`src/rtl/debouncer_multi.sv`:
```
// N-channel switch debouncer: 2-flop synchroniser, consecutive-disagreement filter, press/release pulses.
// Optional long-press HOLD flag per channel, compiled in with `DEBOUNCER_HOLD_EN.
module debouncer_multi #(
  parameter int N           = 4,
  parameter int SETTLE      = 50_000,
  parameter int HOLD_CYCLES = 50_000_000
) (
  input  logic         CLK50M,
  input  logic         RST,
  input  logic [N-1:0] A_noisy,
  output logic [N-1:0] A,
  output logic [N-1:0] RISE,
  output logic [N-1:0] FALL,
  output logic [N-1:0] HOLD
);

  localparam int            CW      = (SETTLE > 1) ? $clog2(SETTLE) : 1;
  localparam logic [CW-1:0] CNT_MAX = CW'(SETTLE - 1);

  logic [N-1:0]  r_s1;
  logic [N-1:0]  r_s;
  logic [N-1:0]  r_a;
  logic [N-1:0]  r_rise;
  logic [N-1:0]  r_fall;
  logic [CW-1:0] r_cnt [N];

  logic [N-1:0]  w_flip;
  logic [N-1:0]  w_a_next;

  // A channel flips only after SETTLE consecutive disagreeing samples.
  always_comb begin
    w_flip = '0;
    for (int i = 0; i < N; i++) begin
      w_flip[i] = (r_s[i] != r_a[i]) && (r_cnt[i] == CNT_MAX);
    end
    w_a_next = r_a ^ w_flip;
  end

  always_ff @(posedge CLK50M or posedge RST) begin
    if (RST) begin
      r_s1   <= '0;
      r_s    <= '0;
      r_a    <= '0;
      r_rise <= '0;
      r_fall <= '0;
      for (int i = 0; i < N; i++) begin
        r_cnt[i] <= '0;
      end
    end else begin
      r_s1   <= A_noisy;
      r_s    <= r_s1;
      r_a    <= w_a_next;
      r_rise <= w_flip & ~r_a;
      r_fall <= w_flip & r_a;
      for (int i = 0; i < N; i++) begin
        if ((r_s[i] == r_a[i]) || w_flip[i]) begin
          r_cnt[i] <= '0;
        end else begin
          r_cnt[i] <= r_cnt[i] + 1'b1;
        end
      end
    end
  end

  assign A    = r_a;
  assign RISE = r_rise;
  assign FALL = r_fall;

`ifdef DEBOUNCER_HOLD_EN
  localparam int            HW       = $clog2(HOLD_CYCLES + 1);
  localparam logic [HW-1:0] HOLD_MAX = HW'(HOLD_CYCLES);

  logic [HW-1:0] r_hold [N];

  // Cleared on the falling edge itself so HOLD drops together with A.
  always_ff @(posedge CLK50M or posedge RST) begin
    if (RST) begin
      for (int i = 0; i < N; i++) begin
        r_hold[i] <= '0;
      end
    end else begin
      for (int i = 0; i < N; i++) begin
        if (!w_a_next[i]) begin
          r_hold[i] <= '0;
        end else if (r_a[i] && (r_hold[i] != HOLD_MAX)) begin
          r_hold[i] <= r_hold[i] + 1'b1;
        end
      end
    end
  end

  always_comb begin
    HOLD = '0;
    for (int i = 0; i < N; i++) begin
      HOLD[i] = (r_hold[i] == HOLD_MAX);
    end
  end
`else
  assign HOLD = '0;
`endif

endmodule

```
`config.mk`:
```
export PLATFORM = asap7
export DESIGN_NAME = debouncer_multi
export DESIGN_NICKNAME = d
export VERILOG_FILES = /design/src/rtl/debouncer_multi.sv
export SDC_FILE = /design/constraint.sdc
export NUM_CORES = 1
export LEC_CHECK = 0
export BUFFER_PORTS_ARGS = -buffer_cell BUFx2_ASAP7_75t_R
export CORE_AREA = 1 1 11.1 11.3
export CORNER = BC
export CTS_CLUSTER_SIZE = 10
export DETAILED_ROUTE_END_ITERATION = 12
export DIE_AREA = 0 0 12.1 12.3
export HOLD_SLACK_MARGIN = 15.0
export PLACE_DENSITY = 0.88
export SYNTH_ARGS = -nofsm -noshare
export SYNTH_HDL_FRONTEND = slang
export SYNTH_SLANG_ARGS = --single-unit
```
`constraint.sdc`:
```
# times in ps, capacitances in fF
create_clock -name CLK50M -period 255 [get_ports CLK50M]
set_input_delay 51 -clock CLK50M [delete_from_list [all_inputs] [get_ports CLK50M]]
set_output_delay 51 -clock CLK50M [all_outputs]
set_load 5 [all_outputs]
```
==> results.toml, run 1 <==
[worst_setup_path]
worstPathArrival_ps = 258
crit_slowest_cell = "DFFASRHQNx1"
slowest_delay_ps = 61
reg2reg_depth = 4
end_kind = "flip-flop"
crit_type = "reg -> reg"
crit_path_max_fanout = 10
crit_chain = "OR5x1, OR4x1, XNOR2x2, AND3x1"
startpoint_type = "flip-flop"
cp.required_ps = 290

[status]
status = "complete, no violations"

[clocking]
clk_latency_ps = 49
cts_num_sinks = 84
numCtsBuffers = 9
h-tree-depth = 3
clockBufferDepth = 2
clock-root-buffer = "BUFx2"
clkTransAtPathRegs_ps = 30
cts_tree = "done"

[drt]
drc = 0
wl_m3_microns = 530
ant_nets = 0
drtIter0Drc = 110
routedLengthm2_microns = 357
post_drt_via_cell_ratio = 7.04
drtPass1Iterations = 2
dr_total_vias = 4062
wl_microns = 995
wl_m4_microns = 94
drt-wirelength-per-cell_microns = 1.72

[timing]
setup_viol = 0
fmax_mhz = 4480
fin_crit_sh_pct = 87.6
grt_setup_unrepaired = "false"
tns_ps = 0
fin_worst_skew_ps = 4.47
slew_violations = 0
slew_headroom_pct = 66.4
tightestPinTransition_ps = 108
fin_crit_ps = 223
hold_violations = 0

[logic_synthesis]
ys_seq_elements = 84
syn_area_per_cell_sq_um = 0.155
syn_area_sq_um = 60.9
synth_cell_types = 28
synth_xor_area_share_pct = 4.74
synth_compound_area_share_pct = 7.58
yosys_warnings = 1
yosys.area_share.adder_pct = 0
netlist_instances = 392
synth-simple-area-share_pct = 29.5
seq_area_frac_synth_pct = 52.2
synth_comb_area_leader = "simple AND/OR/NAND/NOR gates"

[global_routing]
grt_pass1_wl_microns = 1700
grt_max_degree = 34
grtUsageTotal_pct = 8.51
grt_pass1_vias = 3717
grt_overflow_total = 0

[floorplan]
core_area_sq_um = 100
die-area_sq_um = 149
ios = 22
initial_core_util_pct = 60.7
die_w_microns = 12.1
rows = 37
die_h_microns = 12.3

[placement]
dp.cells = 554
dp_hpwl_microns = 706
io_buffers = 17
gp_congestion = 0.550

[layout]
areaGrowthSynthToFinish_pct = 13.1
instances_no_fill = 577
drive_above_1_share_pct = 18.9
num-fill-cells = 462
nets = 505
antenna_cells = 0

[power_and_ir_drop]
peakVddDrop_uv = 3580
switchingPower_uw = 224
p_leak_uw = 0.0283
p_clk_share_pct = 42.1
share_seq_of_total_power_pct = 48.9
swShare_pct = 35.7
p_int_uw = 404
power_density_nw_per_um2 = 9110
pwr-share-comb_pct = 9.0

[run]
maxCapViolCount = 0

[min_path]
min-delay-path-class = "in -> async"
power by group through the flow:
stage / combinational, uW / clock [uW] / sequential (uW)
floorplan: 48.6 / 0 / 316
global placement: 52.2 / 0 / 316
detailed placement: 52.8 / 0 / 317
CTS: 55.6 / 266 / 307
global route: 60.0 / 281 / 308
finish: 56.4 / 264 / 307
synth_stat cells:
| cell | number | area, sq um |
|---|---|---|
| BUFx2 | 16 | 1.17 |
| OR3x1 | 29 | 2.54 |
| AO21x1 | 2 | 0.175 |
| NAND2x1 | 23 | 2.01 |
| OR2x2 | 11 | 0.962 |
| AO31x2 | 1 | 0.233 |
| TIEHIx1 | 1 | 0.0437 |
| OR5x1 | 10 | 1.17 |
| OR4x1 | 28 | 2.86 |
| INVx1 | 45 | 1.97 |
| TIELOx1 | 1 | 0.0437 |
| DFFASRHQNx1 | 84 | 31.8 |
| OA211x2 | 3 | 0.350 |
| OAI21x1 | 23 | 2.68 |
| BUFx3 | 3 | 0.262 |
| BUFx6f | 1 | 0.146 |
| OA21x2 | 4 | 0.408 |
| AND2x2 | 9 | 0.787 |
| NAND3x1 | 1 | 0.160 |
| AND4x1 | 20 | 2.04 |
| XNOR2x2 | 8 | 1.28 |
| OA31x2 | 3 | 0.656 |
| NOR3x1 | 7 | 1.12 |
| AND5x1 | 4 | 0.467 |
| XOR2x2 | 10 | 1.60 |
| AOI21x1 | 1 | 0.117 |
| NOR2x1 | 5 | 0.437 |
| AND3x1 | 39 | 3.41 |
cell type report:
type	count	area [sq um]	area share [%]
well taps	74	2.16	3.13
multi-input cells	241	25.5	36.9
clock buffers	10	0.889	1.29
flip-flops and latches	84	31.8	46.2
tie cells	88	3.85	5.58
repair buffers	30	2.32	3.36
inverters	45	1.98	2.88
clock inverters	5	0.437	0.634
state kept, by name, indices dropped and copies added (netlist names):
name,cells
r_cnt,64
A,4
FALL,4
RISE,4
r_s1,4
r_s,4
kinds of logic (layout without fill, tap and decap cells):
| logic type | after synthesis | in the layout |
|---|---|---|
| buffers and inverters | 65 | 90 |
| other | 2 | 88 |
| DFF | 84 | 84 |
| and+or+nand+nor | 186 | 186 |
| AOI/OAI and AO/OA | 37 | 37 |
| xor gates and xnor gates | 18 | 18 |
worst paths after layout:
path | from | slack (ps) | endpoint
setup / recovery | r_cnt[32] | 32 | r_cnt[42]
hold / removal | RST | 20 | FALL[0]
setup reg to reg | r_cnt[32] | 32 | r_cnt[42]
hold reg to reg | r_s1[2] | 27 | r_s[2]
max in group asynchronous | RST | 163 | r_cnt[17]
min in group CLK50M | A_noisy[1] | 22 | r_s1[1]
routing by layer:
metal  vias to the layer above  GRT usage, %  part of all wire [%]
M2                        2272          19.6                    36
M6                           0             0                     0
M4                          18          2.10                   9.4
M5                           0          1.65                   1.3
M1                        1495             -                     -
M7                           -             0                     0
M3                         277          18.1                    53
what timing repair did:
action,in CTS,in global routing
hold buffers,8,0
endpoints found under the hold margin,4,0
gates resized for setup,0,0
setup buffers,0,0
layout by cell type (no fill, tap or decap), types with 2 or more instances in the layout:
master,n
AND2x2,9
AND3x1,39
AND4x1,20
AND5x1,4
AO21x1,2
BUFx2,34
BUFx3,4
DFFASRHQNx1,84
INVx1,44
INVx3,2
INVx5,2
NAND2x1,23
NOR2x1,5
NOR3x1,7
OA211x2,3
OA21x2,4
OA31x2,3
OAI21x1,23
OR2x2,11
OR3x1,29
OR4x1,28
OR5x1,10
TIEHIx1,84
TIELOx1,4
XNOR2x2,8
XOR2x2,10
stage by stage:
step / setup WS [ps] / hold slack, ps / area [sq um] / power (uW) / util [%]
2_1_floorplan: 50.3 / 30.8 / 64.7 / 365 / -
3_3_place_gp: 41.9 / 30.9 / 67.0 / 368 / 66.8
3_5_place_dp: 39.4 / 31.2 / 67.0 / 370 / 66.8
4_1_cts: 33.2 / 21.2 / 68.9 / 629 / 68.7
5_1_grt: 25.6 / 18.6 / 68.9 / 649 / 68.7
6_report: 31.7 / 20.4 / 68.9 / 628 / 68.7
worst max-delay path: cells and delay by family, from the launching register on:
kind	cells	cell delay [ps]
XOR/XNOR	1	29
AND/OR/NAND/NOR	3	119
flip-flops	1	61
Power figures use the tool's default switching activity.
==> inputs of run 2 (changes only) <==
Settings changed: CORE_AREA 1 1 11.1 11.3 to 1 1 11.7 11.9, DIE_AREA 0 0 12.1 12.3 to 0 0 12.7 12.9, PLACE_DENSITY 0.88 to 0.83.
Clock period 255 ps to 190 ps, I/O delays scaled along.
==> results.toml, run 2 (synthesis results as in run 1) <==
[drt]
wl_m3_microns = 527
post_drt_via_cell_ratio = 6.52
wl_microns = 994
highest_layer = "M5"
routedLengthm2_microns = 362
drt-wirelength-per-cell_microns = 1.57
drc = 0
drtPass1Iterations = 3
drtIter0Drc = 85
ant_nets = 0
dr_total_vias = 4141
wl_m4_microns = 84

[layout]
final_cell_mix = "DFFASRHQNx1, TIEHIx1, BUFx3"
drive_above_1_share_pct = 26.8
areaGrowthSynthToFinish_pct = 22.6
antenna_cells = 0
post-route-cell-area_sq_um = 74.7
nets = 556
regMostFlops = "r_cnt"
largest_reg_flops = 64

[power_and_ir_drop]
p_total_uw = 962
power_density_nw_per_um2 = 12900
p_leak_uw = 0.0367
peakVddDrop_uv = 5940

[global_routing]
grt_pass1_vias = 3915
grt_pass1_wl_microns = 1700
grt_max_degree = 85
grt_overflow_total = 0
grtUsageTotal_pct = 7.73

[clocking]
h-tree-depth = 3
cts_num_sinks = 84
clock-root-buffer = "BUFx4"
clkTransAtPathRegs_ps = 19
cts_tree = "done"
clk_latency_ps = 48
clockBufferDepth = 2
numCtsBuffers = 9

[timing]
setup_viol = 0
fin_worst_skew_ps = 3.84
slew_headroom_pct = 61.4
fmax_mhz = 5290
fin_crit_sh_pct = 99.4
slew_violations = 0
tightestPinTransition_ps = 124
hold_violations = 0
fin_crit_ps = 189
grt_setup_unrepaired = "true"
tns_ps = 0

[run]
maxCapViolCount = 0

[floorplan]
core_area_sq_um = 115
die_w_microns = 12.7
rows = 40
die_h_microns = 12.9
die-area_sq_um = 164
ios = 22
initial_core_util_pct = 53.0

[placement]
io_buffers = 17
dp_hpwl_microns = 713
dpl_cell_area_sq_um = 71.4
gp_congestion = 0.566

[worst_setup_path]
crit_type = "reg -> reg"
worstPathArrival_ps = 223
cp.required_ps = 224
crit_path_max_fanout = 8
startpoint_type = "flip-flop"
end_kind = "flip-flop"

[status]
status = "complete, no violations"

[min_path]
min-delay-path-class = "in -> async"
## run 2: changes by cell type in the layout (fill, tap and decap cells not counted), moves of 3 or more
cell    previous run  this run
BUFx3              4        47
BUFx8              0         3
AND2x4             0         4
BUFx2             34        30
BUFx6f             1         5
BUFx4              0         9
AND2x2             9         5
## run 2: layer usage
layer / vias up / track usage (%)
M4: 19 / 2.04
M6: 0 / 0
M3: 220 / 16.5
M2: 2305 / 16.9
M1: 1597 / -
M5: 0 / 2.30
M7: - / 0
## run 2: report_power, final
part           leakage [uW]  internal (uW)  switching [uW]  total, uW
combinational        0.0266           38.2            59.2       97.4
sequential          0.00859            398            8.77        407
clock               0.00154            233             225        457
## run 2: final cells by class
type                       count  area, sq um
clock buffer                  14         1.75
fill                         567         40.2
clock inverter                 2        0.175
timing repair buffer          81         6.95
tie                           88         3.85
sequential                    84         31.8
inverter                      45         1.98
multi-input combinational    241         25.9
tap                           80         2.33
## run 2: path summary, 6_finish.rpt
kind	startpoint	endpoint	cells after the start	slack [ps]
worst min register to register	r_s1[1]	r_s[1]	1	31
min in group CLK50M	A_noisy[1]	r_s1[1]	4	24
worst max-delay path	r_cnt[32]	r_cnt[45]	5	1
max in group asynchronous	RST	A[3]	3	139
worst max register to register	r_cnt[32]	r_cnt[45]	5	1
worst min-delay path	RST	r_cnt[57]	3	12
## run 2: timing repair
item / CTS / global route
hold buffers: 12 / 0
pin swaps: 2 / 7
resized for setup: 1 / 2
endpoints found under the setup margin: 5 / 13
setup buffers: 0 / 4
endpoints found under the hold margin: 4 / 0
## run 2: critical path, cell delays in order (launching register included)
cell         delay (ps)
DFFASRHQNx1          45
OR5x1                42
OR4x1                36
BUFx6f               19
OAI21x1               9
AND4x1               23
## run 2: stage by stage
stage / util, % / setup WS, ps / instances / hold WS (ps)
finish: 65.1 / 1.05 / 635 / 12.4
global placement: 62.1 / 4.91 / 603 / 31.2
global route: 65.1 / -2.42 / 635 / 15.3
floorplan: - / -11.2 / 478 / 28.0
CTS: 64.6 / 1.47 / 631 / 16.4
detailed placement: 62.1 / 1.95 / 603 / 31.3
==> inputs of run 3 (changes only) <==
Settings changed: SETUP_SLACK_MARGIN set to 2.0.
==> results.toml, run 3 (synthesis results as in run 1) <==
[drt]
wl_m4_microns = 89
drtIter0Drc = 150
wl_m3_microns = 546
ant_nets = 0
post_drt_via_cell_ratio = 6.57
drt-wirelength-per-cell_microns = 1.60
drtPass1Iterations = 4
dr_total_vias = 4221
routedLengthm2_microns = 372
wl_microns = 1030
drc = 0

[placement]
pre_cts_slack_ps = 1.39
dpl_cell_area_sq_um = 71.6
dp.cells = 606
gp_congestion = 0.542
io_buffers = 17
dp_hpwl_microns = 718

[global_routing]
grt_pass1_wl_microns = 1720
grt_overflow_total = 0
grt_util_m2_pct = 17.2
top_usage_layer = "M2"
grt_util_m4_pct = 2.19
grt_pass1_vias = 3947
grt_use_m3_pct = 16.9
grt_max_degree = 39
grtUsageTotal_pct = 7.89

[worst_setup_path]
crit_type = "reg -> reg"
crit_chain = "OR5x1, OR4x1, BUFx6f, OAI21x1, AND4x1"
worstPathArrival_ps = 221
end_kind = "flip-flop"
startpoint_type = "flip-flop"
cp.required_ps = 223
slowest_delay_ps = 44
crit_slowest_cell = "DFFASRHQNx1"
crit_path_max_fanout = 8

[power_and_ir_drop]
p_clk_share_pct = 42.8
p_total_uw = 890
pwr-share-comb_pct = 11.4
power_density_nw_per_um2 = 11900
p_leak_uw = 0.0372
peakVddDrop_uv = 4240
swShare_pct = 31.9
p_int_uw = 606
switchingPower_uw = 284
share_seq_of_total_power_pct = 45.8

[layout]
register_area_sq_um = 31.8
regMostFlops = "r_cnt"
largest_reg_flops = 64
nets = 566
num-fill-cells = 586
multiInputGateArea_sq_um = 25.7
final_util_pct = 65.2
areaGrowthSynthToFinish_pct = 23.0
post-route-cell-area_sq_um = 74.9
antenna_cells = 0
instances_no_fill = 642
drive_above_1_share_pct = 27.6
final_cell_mix = "DFFASRHQNx1, TIEHIx1, BUFx3"

[floorplan]
die-area_sq_um = 164
rows = 40
initial_core_util_pct = 53.0
ios = 22
die_w_microns = 12.7
core_area_sq_um = 115
die_h_microns = 12.9

[status]
status = "complete, no violations"

[timing]
setup_viol = 0
setup_slack_ps = 2.08
slew_headroom_pct = 78.6
slew_violations = 0
fin_crit_sh_pct = 98.9
fin_crit_ps = 188
grt_setup_unrepaired = "true"
fmax_mhz = 5320
hold_violations = 0
fin_worst_skew_ps = 3.40
tightestPinTransition_ps = 68.6

[run]
maxCapViolCount = 0

[clocking]
cts_tree = "done"
h-tree-depth = 3
cts_num_sinks = 84
clockBufferDepth = 2
clk_latency_ps = 48
clkTransAtPathRegs_ps = 18
numCtsBuffers = 9
clock-root-buffer = "BUFx4"

[min_path]
min-delay-path-class = "in -> async"
-- run 3: changes by cell type in the layout (fill, tap and decap cells not counted) --
cell	delta
BUFx3	+8
INVx3	+1
BUFx2	+1
BUFx12	-1
BUFx8	-1
NOR3x1	+1
NOR3x2	-1
INVx5	-1
-- run 3: layout make-up --
type	instances	share of cell area, %
sequential	84	42.5
multi-input combinational	241	34.3
timing repair buffer	91	10.4
tie	88	5.14
tap	80	3.11
inverter	45	2.65
clock buffer	11	1.69
clock inverter	2	0.195
-- run 3: per-layer routing --
metal,vias to the layer above,part of all wire (%)
M7,-,0
M2,2338,36
M4,27,8.6
M1,1615,-
M3,241,53
M6,0,0
M5,0,1.9
-- run 3: power groups by stage --
stage / combinational [uW] / sequential (uW) / clock [uW]
after floorplan: 66.6 / 424 / 0
after global placement: 89.1 / 419 / 0
after detailed placement: 90.1 / 419 / 0
after CTS: 97.5 / 408 / 383
after global routing: 107 / 407 / 403
final: 102 / 407 / 381
-- run 3: stage by stage --
| stage | TNS [ps] | hold WS (ps) |
|---|---|---|
| 2_1_floorplan | -84.9 | 28.0 |
| 3_3_place_gp | 0 | 31.0 |
| 3_5_place_dp | 0 | 31.3 |
| 4_1_cts | 0 | 19.4 |
| 5_1_grt | -3.01 | 18.3 |
| 6_report | 0 | 20.0 |
-- run 3: final timing paths --
| kind | slack [ps] | from | endpoint | depth (start not counted) |
|---|---|---|---|---|
| worst min-delay path | 20 | RST | FALL[1] | 4 |
| min in group CLK50M | 24 | A_noisy[1] | r_s1[1] | 4 |
| worst max-delay path | 2 | r_cnt[35] | r_cnt[45] | 5 |
| max in group asynchronous | 116 | RST | r_cnt[7] | 5 |
| worst max register to register | 2 | r_cnt[35] | r_cnt[45] | 5 |
| worst min register to register | 31 | r_s1[1] | r_s[1] | 1 |
-- run 3: worst max-delay path: cells and delay by family, from the launching register on --
family | cells | cell delay, ps
simple gates | 3 | 100
flops | 1 | 44
buf+inv | 1 | 19
compound gates | 1 | 10
-- run 3: timing repair --
| item | in CTS | in global routing |
|---|---|---|
| setup endpoints to repair | 6 | 16 |
| hold buffers | 14 | 0 |
| setup buffers | 1 | 8 |
| pin swaps | 2 | 5 |
| resized for setup | 1 | 1 |
| hold endpoints to repair | 13 | 0 |
